$ cat src/rtl/tick_gen_mc_if.sv
// Control/status bundle for the multi-channel tick generator.
// The master side drives pause/restart/enables/speeds; the slave side returns the tick outputs.
interface tick_gen_mc_if #(
    parameter int N_CH   = 4,
    parameter int SPD_W  = 3,
    parameter int BEAT_W = 8
);
    logic                     pause;
    logic                     restart;
    logic [N_CH-1:0]          ch_en;
    logic [N_CH*SPD_W-1:0]    speed;
    logic                     base_tick;
    logic [N_CH-1:0]          clk_slow;
    logic [N_CH-1:0]          tick_out;
    logic [N_CH*BEAT_W-1:0]   beat_cnt;

    modport master (
        output pause, restart, ch_en, speed,
        input  base_tick, clk_slow, tick_out, beat_cnt
    );

    modport slave (
        input  pause, restart, ch_en, speed,
        output base_tick, clk_slow, tick_out, beat_cnt
    );
endinterface

$ cat src/rtl/tick_gen_mc.sv
// Multi-channel tempo generator: a shared prescaler strobe is divided per channel
// into a square wave, a one-cycle tick on each rising edge, and a beat counter.
module tick_gen_mc #(
    parameter int N_CH     = 4,
    parameter int CNT_W    = 20,
    parameter int BASE_DIV = 721154,
    parameter int SPD_W    = 3,
    parameter int BEAT_W   = 8
) (
    input  logic          clk,
    input  logic          rst,
    tick_gen_mc_if.slave  bus
);
    localparam logic [CNT_W-1:0] BASE_TC = CNT_W'(BASE_DIV);

    logic [CNT_W-1:0] pre_cnt;
    logic             base_tick_q;
    logic             base_stb;

    wire  [N_CH-1:0]        slow_vec;
    wire  [N_CH-1:0]        tick_vec;
    wire  [N_CH*BEAT_W-1:0] beat_vec;

    // Restart and pause both suppress the strobe so no channel can advance on those cycles.
    assign base_stb = (pre_cnt == BASE_TC) && !bus.pause && !bus.restart;

    always_ff @(posedge clk or posedge rst) begin
        if (rst) begin
            pre_cnt     <= '0;
            base_tick_q <= 1'b0;
        end else begin
            base_tick_q <= base_stb;
            if (bus.restart || base_stb) begin
                pre_cnt <= '0;
            end else if (!bus.pause) begin
                pre_cnt <= pre_cnt + CNT_W'(1);
            end
        end
    end

    for (genvar i = 0; i < N_CH; i++) begin : g_ch
        logic [SPD_W-1:0]  slow_cnt;
        logic [SPD_W-1:0]  spd_sh;
        logic [BEAT_W-1:0] beats;
        logic              slow_q;
        logic              tick_q;
        logic [SPD_W-1:0]  spd_in;
        logic              wrap;

        assign spd_in = bus.speed[i*SPD_W +: SPD_W];
        // Comparing against the shadow, not the live input, keeps a mid-period speed change from shortening or overrunning the count.
        assign wrap   = base_stb && (slow_cnt == spd_sh);

        always_ff @(posedge clk or posedge rst) begin
            if (rst) begin
                slow_cnt <= '0;
                spd_sh   <= '0;
                beats    <= '0;
                slow_q   <= 1'b0;
                tick_q   <= 1'b0;
            end else if (bus.restart) begin
                slow_cnt <= '0;
                spd_sh   <= spd_in;
                beats    <= '0;
                slow_q   <= 1'b0;
                tick_q   <= 1'b0;
            end else if (!bus.ch_en[i]) begin
                slow_cnt <= '0;
                spd_sh   <= spd_in;
                slow_q   <= 1'b0;
                tick_q   <= 1'b0;
            end else begin
                tick_q <= wrap && !slow_q;
                if (wrap) begin
                    slow_cnt <= '0;
                    slow_q   <= !slow_q;
                    spd_sh   <= spd_in;
                    if (!slow_q) begin
                        beats <= beats + BEAT_W'(1);
                    end
                end else if (base_stb) begin
                    slow_cnt <= slow_cnt + SPD_W'(1);
                end
            end
        end

        assign slow_vec[i]                 = slow_q;
        assign tick_vec[i]                 = tick_q;
        assign beat_vec[i*BEAT_W +: BEAT_W] = beats;
    end

    assign bus.base_tick = base_tick_q;
    assign bus.clk_slow  = slow_vec;
    assign bus.tick_out  = tick_vec;
    assign bus.beat_cnt  = beat_vec;
endmodule

$ cat src/flat_wrapper.sv
// flat-port wrapper written by rule: the top's interface ports become plain ports
module tick_gen_mc_flat 
#(
    parameter int N_CH     = 4,
    parameter int CNT_W    = 20,
    parameter int BASE_DIV = 721154,
    parameter int SPD_W    = 3,
    parameter int BEAT_W   = 8
)
  (clk, rst, bus_pause, bus_restart, bus_ch_en, bus_speed, bus_base_tick, bus_clk_slow, bus_tick_out, bus_beat_cnt);
  tick_gen_mc_if #(.N_CH(N_CH), .SPD_W(SPD_W), .BEAT_W(BEAT_W)) bus_i ();
  input  logic clk;
  input  logic rst;
  input wire logic [$bits(bus_i.pause)-1:0] bus_pause;
  input wire logic [$bits(bus_i.restart)-1:0] bus_restart;
  input wire logic [$bits(bus_i.ch_en)-1:0] bus_ch_en;
  input wire logic [$bits(bus_i.speed)-1:0] bus_speed;
  output wire logic [$bits(bus_i.base_tick)-1:0] bus_base_tick;
  output wire logic [$bits(bus_i.clk_slow)-1:0] bus_clk_slow;
  output wire logic [$bits(bus_i.tick_out)-1:0] bus_tick_out;
  output wire logic [$bits(bus_i.beat_cnt)-1:0] bus_beat_cnt;
  assign bus_i.pause = bus_pause;
  assign bus_i.restart = bus_restart;
  assign bus_i.ch_en = bus_ch_en;
  assign bus_i.speed = bus_speed;
  assign bus_base_tick = bus_i.base_tick;
  assign bus_clk_slow = bus_i.clk_slow;
  assign bus_tick_out = bus_i.tick_out;
  assign bus_beat_cnt = bus_i.beat_cnt;
  tick_gen_mc #(.N_CH(N_CH), .CNT_W(CNT_W), .BASE_DIV(BASE_DIV), .SPD_W(SPD_W), .BEAT_W(BEAT_W)) u_core (.clk(clk), .rst(rst), .bus(bus_i));
endmodule
$ cat config.mk
export PLATFORM = asap7
export DESIGN_NAME = tick_gen_mc_flat
export DESIGN_NICKNAME = d
export VERILOG_FILES = /design/src/rtl/tick_gen_mc_if.sv /design/src/rtl/tick_gen_mc.sv /design/src/flat_wrapper.sv
export SDC_FILE = /design/constraint.sdc
export NUM_CORES = 1
export LEC_CHECK = 0
export BUFFER_PORTS_ARGS = -buffer_cell BUFx3_ASAP7_75t_R
export CAP_MARGIN = 30
export CORE_UTILIZATION = 40
export CORNER = BC
export CTS_BUF_LIST = BUFx4_ASAP7_75t_R BUFx8_ASAP7_75t_R
export DETAILED_ROUTE_END_ITERATION = 8
export GPL_TIMING_DRIVEN = 0
export HOLD_SLACK_MARGIN = 3.0
export PLACE_DENSITY_LB_ADDON = 0.3
export SLEW_MARGIN = 20
export SYNTH_ARGS = -nofsm -noshare
export SYNTH_HDL_FRONTEND = slang
export SYNTH_SLANG_ARGS = --single-unit
export TNS_END_PERCENT = 100
$ cat constraint.sdc
# times in ps, capacitances in fF
create_clock -name clk -period 570 [get_ports clk]
set_clock_uncertainty 15 [all_clocks]
set_input_delay 85.5 -clock clk [delete_from_list [all_inputs] [get_ports clk]]
set_output_delay 85.5 -clock clk [all_outputs]
set_load 2 [all_outputs]
==> flow_metrics.py, run 1 <==
metrics = {
    "run_status": {
        "status": "finished, final reports clean",
    },
    "cells_and_area": {
        "area_growth_pct": 20.64,
        "final_nets": 642,
        "fin_util": 0.4964,
        "antennaDiodeCount": 0,
        "final_cell_mix": "DFFASRHQNx1, TIEHIx1, INVx1, BUFx3, AND2x2",
        "drive_gt1_frac": 0.3046,
        "fin_cells": 721,
        "fin_area_um2": 81.30,
    },
    "hold_path": {
        "whs_path_depth": 1,
        "hold_class": "reg2reg",
        "min_from": "u_core.g_ch[2].spd_sh[1]",
        "hold_end": "u_core.g_ch[2].spd_sh[1]",
    },
    "clock_network": {
        "clock-sinks": 85,
        "cts-root-buf": "BUFx4",
        "postCtsHoldBufs": 0,
        "htreeDepth": 3,
        "ctsResizeCount": 0,
        "path_clk_slew_ps": 18,
        "cts_buffers": 9,
        "postCtsSetupBuffers": 0,
        "cts_tree": "built",
        "clk_latency_ps": 49,
        "clockBufferDepth": 2,
    },
    "sta": {
        "final-max-slew-violation-count": 0,
        "finalSetupTns_ps": 0,
        "setup_violations": 0,
        "hold_viol_final": 0,
        "rsz0062_at_grt": "no",
        "maxSlewHeadroom": 0.6630,
        "fmax_ghz": 3.748,
        "fin_ws_ps": 303.2,
        "fin_crit_ps": 266.8,
        "hold_slack_ps": 24.62,
        "worst_slew_pin_slew_ps": 107.9,
        "finalCritPeriodShare": 0.4681,
    },
    "place": {
        "numPlacedInstances": 705,
        "place_ws_ps": 280.5,
        "dp_hpwl_um": 966.2,
        "place_area_um2": 79.53,
        "portBuffers": 58,
        "place_congestion": 0.5613,
    },
    "synth": {
        "synth_cell_types": 39,
        "netlist_area_um2": 67.39,
        "async_flop_share": 1.000,
        "ys.flop_type": "DFFASRHQNx1",
        "yosysWarnings": 1,
        "syn_inst": 467,
        "synth_seq_cells": 85,
        "avgSynthCellArea_um2": 0.1443,
        "yosysSeqAreaShare": 0.4781,
    },
    "drt": {
        "wl_m4_um": 110,
        "first_pass_iters": 2,
        "wl_m2_um": 521,
        "drt_iter0_markers": 135,
        "routed_wl_um": 1275,
        "avgRoutedWirePerCell_um": 1.768,
        "m3_length_um": 615,
        "vias": 4662,
        "routed_via_density": 6.466,
        "route.detailed.drc": 0,
        "drtAntennaViolNets": 0,
    },
    "power_and_ir_drop": {
        "p_leak_nw": 41.18,
        "p_per_area_mw_per_mm2": 3939,
        "power.total_mw": 0.3202,
        "ir_drop_mv": 1.618,
    },
    "global_routing": {
        "grt_util_all_layers": 0.07106,
        "overflow": 0,
        "grt_pass1_vias": 4337,
        "grt_pass1_wl_um": 2077,
        "grt_max_degree": 33,
    },
    "run": {
        "drv_cap": 0,
    },
    "die": {
        "start_util": 0.4115,
        "rows": 47,
        "fp.coreArea_um2": 163.8,
        "ioPinCount": 61,
        "die-height_um": 14.98,
        "die_w_um": 14.98,
        "dieArea_um2": 224.4,
    },
    "worst_setup_path": {
        "rr_worst_depth": 7,
        "critical_path_peak_fanout": 10,
        "cp-start-kind": "flip-flop",
        "r2r_setup_slack_ps": 303,
        "r2r_start": "u_core.pre_cnt[11]",
        "critPathArrivalTime_ps": 286,
        "crit_type": "reg2reg",
        "r2r_end": "u_core.g_ch[2].spd_sh[0]",
        "end_kind": "flip-flop",
        "cp_data_required_time_ps": 589,
    },
}
==> layer usage <==
metal  global-route usage  share of wire  vias to the layer above
M3                 0.1355           0.48                      236
M6                      0              0                        0
M5                0.01800          0.023                        0
M2                 0.1676           0.41                     2606
M1                      -              -                     1781
M4                0.02813          0.086                       39
M7                      0              0                        -
==> cell usage after synthesis, drive strengths merged, types with 3 or more instances <==
cell type	n	share of area
OR3	28	0.037
BUF	21	0.026
AO21	33	0.043
XOR2	18	0.043
OR5	5	0.0087
NAND2	20	0.026
AO221	3	0.0067
NOR2	16	0.021
OA21	10	0.015
OR2	7	0.0091
AND2	41	0.053
OR4	13	0.020
INV	66	0.044
OAI21	27	0.047
AND3	33	0.043
XNOR2	6	0.014
AND4	11	0.017
AOI21	11	0.019
DFFASRHQN	85	0.48
AND5	6	0.013
==> power by group <==
group          internal, mW  switching (mW)  leakage (nW)
Combinational        0.0158          0.0247          31.2
Clock                0.0679          0.0759          1.36
Sequential            0.132         0.00342          8.66
Total                 0.216           0.104          41.2
==> critical path, stage by stage (launching register included) <==
cell and delay (ps):
DFFASRHQNx1 60, AND4x1 27, AND5x1 34, NAND3x1 23, BUFx3 31, OAI21x1 34
NAND2x1 15, OAI21x1 8
==> registers in the layout, summed over array words and instances, names as in the netlist <==
| signal | cells |
|---|---|
| u_core.g_ch.tick_q | 4 |
| u_core.g_ch.spd_sh | 12 |
| u_core.g_ch.slow_q | 4 |
| u_core.g_ch.slow_cnt | 12 |
| u_core.pre_cnt | 20 |
| u_core.g_ch.beats | 32 |
| u_core.bus.base_tick | 1 |
==> logic make-up (layout without fill, tap and decap cells) <==
kind of cell           after synthesis  in the layout  synth area share
buffers and inverters               87            163           0.06988
flip-flops                          85             85            0.4781
other                                1             85         0.0006491
AO/OA/AOI/OAI                       86             86            0.1352
XOR/XNOR                            24             24           0.05733
AND/OR/NAND/NOR                    184            184            0.2588
==> final cells by class <==
cell class	count	area, µm²
clock inverters	3	0.2187
well taps	94	2.741
repair buffers	60	5.715
multi-input cells	294	30.41
plain buffers	21	1.720
clock buffers	13	1.545
flip-flops and latches	85	32.22
tie cells	85	3.718
fillers	859	82.48
inverters	66	3.003
==> how the worst max path moves through the flow <==
stage	slack, ps	endpoint	from	cells after the start
floorplan	295	u_core.g_ch[1].beats[1]	bus_pause	9
global placement	259	u_core.g_ch[1].spd_sh[2]	rst	2
detailed placement	281	u_core.g_ch[2].spd_sh[0]	bus_restart	8
CTS	306	u_core.g_ch[2].spd_sh[0]	u_core.pre_cnt[11]	7
global route	299	u_core.g_ch[2].spd_sh[0]	u_core.pre_cnt[11]	7
finish	303	u_core.g_ch[2].spd_sh[0]	u_core.pre_cnt[11]	7
Power figures use the tool's default switching activity.
==> run 2, diff against run 1 <==
- clock period: 570 -> 220 ps (I/O delays scaled with it)
==> flow_metrics.py, run 2 (synthesis results as in run 1) <==
metrics = {
    "sta": {
        "final-max-slew-violation-count": 0,
        "maxSlewHeadroom": 0.8316,
        "hold_viol_final": 0,
        "worst_slew_pin_slew_ps": 53.88,
        "fin_crit_ps": 245.4,
        "fin_ws_ps": -25.43,
        "fmax_ghz": 4.075,
        "rsz0062_at_grt": "yes",
        "finalCritPeriodShare": 1.116,
        "setup_violations": 82,
    },
    "run_status": {
        "status": "finished with violations",
        "violations": "setup timing",
    },
    "power_and_ir_drop": {
        "power.total_mw": 0.8329,
        "p_leak_nw": 57.72,
        "ir_drop_mv": 2.896,
        "p_per_area_mw_per_mm2": 8775,
    },
    "run": {
        "drv_cap": 0,
    },
    "die": {
        "start_util": 0.4115,
        "die-height_um": 14.98,
        "fp.coreArea_um2": 163.8,
        "ioPinCount": 61,
        "die_w_um": 14.98,
        "rows": 47,
        "dieArea_um2": 224.4,
    },
    "global_routing": {
        "overflow": 0,
        "grt_pass1_wl_um": 2415,
        "grt_max_degree": 31,
        "grt_util_all_layers": 0.08225,
        "grt_pass1_vias": 5076,
    },
    "worst_setup_path": {
        "path_common_cell": "BUFx6f",
        "cp_data_required_time_ps": 241,
        "critical_path.cell_chain": "AND4x1 -> AND4x2 -> NAND3x2 -> BUFx6f -> OR3x2 -> BUFx6f -> OAI21x1 -> AND3x1",
        "slowest_delay_ps": 53,
        "crit_slowest_cell": "DFFASRHQNx1",
        "critPathArrivalTime_ps": 266,
        "crit_type": "reg2reg",
        "critical_path_peak_fanout": 8,
        "end_kind": "flip-flop",
        "cp-start-kind": "flip-flop",
    },
    "drt": {
        "routed_wl_um": 1518,
        "first_pass_iters": 3,
        "routed_via_density": 6.316,
        "avgRoutedWirePerCell_um": 1.790,
        "route.detailed.drc": 0,
        "drtAntennaViolNets": 0,
        "drt_iter0_markers": 125,
        "vias": 5356,
    },
    "cells_and_area": {
        "drive_gt1_frac": 0.4456,
        "largest_registers": "u_core.g_ch.beats (32), u_core.pre_cnt (20)",
        "area_growth_pct": 40.85,
        "fin_cells": 848,
        "largest_register_ffs": 32,
        "antennaDiodeCount": 0,
        "final_cell_mix": "BUFx3, DFFASRHQNx1, TIEHIx1, BUFx2, INVx1",
        "final_nets": 769,
        "final_common_cell": "BUFx3",
        "top_register": "u_core.g_ch.beats",
    },
    "clock_network": {
        "clock-sinks": 85,
        "clockBufferDepth": 2,
        "clk_latency_ps": 49,
        "cts-root-buf": "BUFx4",
        "path_clk_slew_ps": 20,
        "cts_tree": "built",
        "htreeDepth": 3,
        "cts_buffers": 9,
    },
    "place": {
        "numPlacedInstances": 706,
        "place_ws_ps": -36.90,
        "dp_hpwl_um": 983.2,
        "place_congestion": 0.5761,
        "portBuffers": 58,
    },
    "hold_path": {
        "hold_class": "in2reg",
    },
}
[run 2: final cells by class]
type                       count  area (µm²)
timing repair buffer         188       17.25
multi-input combinational    295       32.63
tie                           85       3.718
sequential                    85       32.22
clock buffer                  12       1.225
inverter                      66       3.091
fill                         828       68.86
tap                           94       2.741
clock inverter                 4      0.2916
buffer                        19       1.750
[run 2: worst paths after layout]
| path | startpoint | endpoint | slack, ps | cells after the start |
|---|---|---|---|---|
| max | u_core.pre_cnt[14] | u_core.g_ch[1].beats[2] | -25 | 8 |
| min | bus_ch_en[2] | u_core.g_ch[2].slow_cnt[1] | 6 | 4 |
| max reg2reg | u_core.pre_cnt[14] | u_core.g_ch[1].beats[2] | -25 | 8 |
| min reg2reg | u_core.g_ch[1].spd_sh[2] | u_core.g_ch[1].spd_sh[2] | 25 | 1 |
| max in group asynchronous | rst | u_core.g_ch[2].beats[1] | 103 | 7 |
| min in group asynchronous | rst | u_core.g_ch[0].spd_sh[1] | 16 | 5 |
[run 2: where the power goes]
| group | internal [mW] | total, mW | switching [mW] |
|---|---|---|---|
| registers | 0.343 | 0.351 | 0.00759 |
| logic | 0.0656 | 0.142 | 0.0760 |
| clock network | 0.139 | 0.341 | 0.202 |
[run 2: layer usage]
layer | wire (µm) | track usage | vias up
M6 | 0 | 0 | 0
M7 | 0 | 0 | -
M5 | 49 | 0.02945 | 0
M2 | 564 | 0.1848 | 2991
M1 | - | - | 2036
M3 | 783 | 0.1701 | 277
M4 | 121 | 0.01677 | 52
[run 2: metrics by stage]
| step | hold slack (ps) | instance area, µm² | utilization | setup TNS, ps |
|---|---|---|---|---|
| 2_1_floorplan | 20.49 | 71.46 | - | -249.1 |
| 3_3_place_gp | 24.59 | 79.27 | 0.4840 | -3832 |
| 3_5_place_dp | 24.69 | 80.19 | 0.4896 | -970.7 |
| 4_1_cts | 3.351 | 92.67 | 0.5658 | -584.7 |
| 5_1_grt | 3.308 | 94.92 | 0.5795 | -1433 |
| 6_report | 6.046 | 94.92 | 0.5795 | -1134 |
[run 2: critical path: cells and delay by family, from the launching register on]
family,cells,cell delay [ps]
and+or+nand+nor,5,120
buffers and inverters,2,34
DFF,1,53
AOI/OAI and AO/OA,1,8
[run 2: timing repair]
item                                   CTS  global route
hold buffers                            49             0
cloned                                   3             1
pin swaps                               55            36
endpoints found under the hold margin   46             0
setup endpoints to repair               74            76
resized for setup                       29            23
setup buffers                           61            17
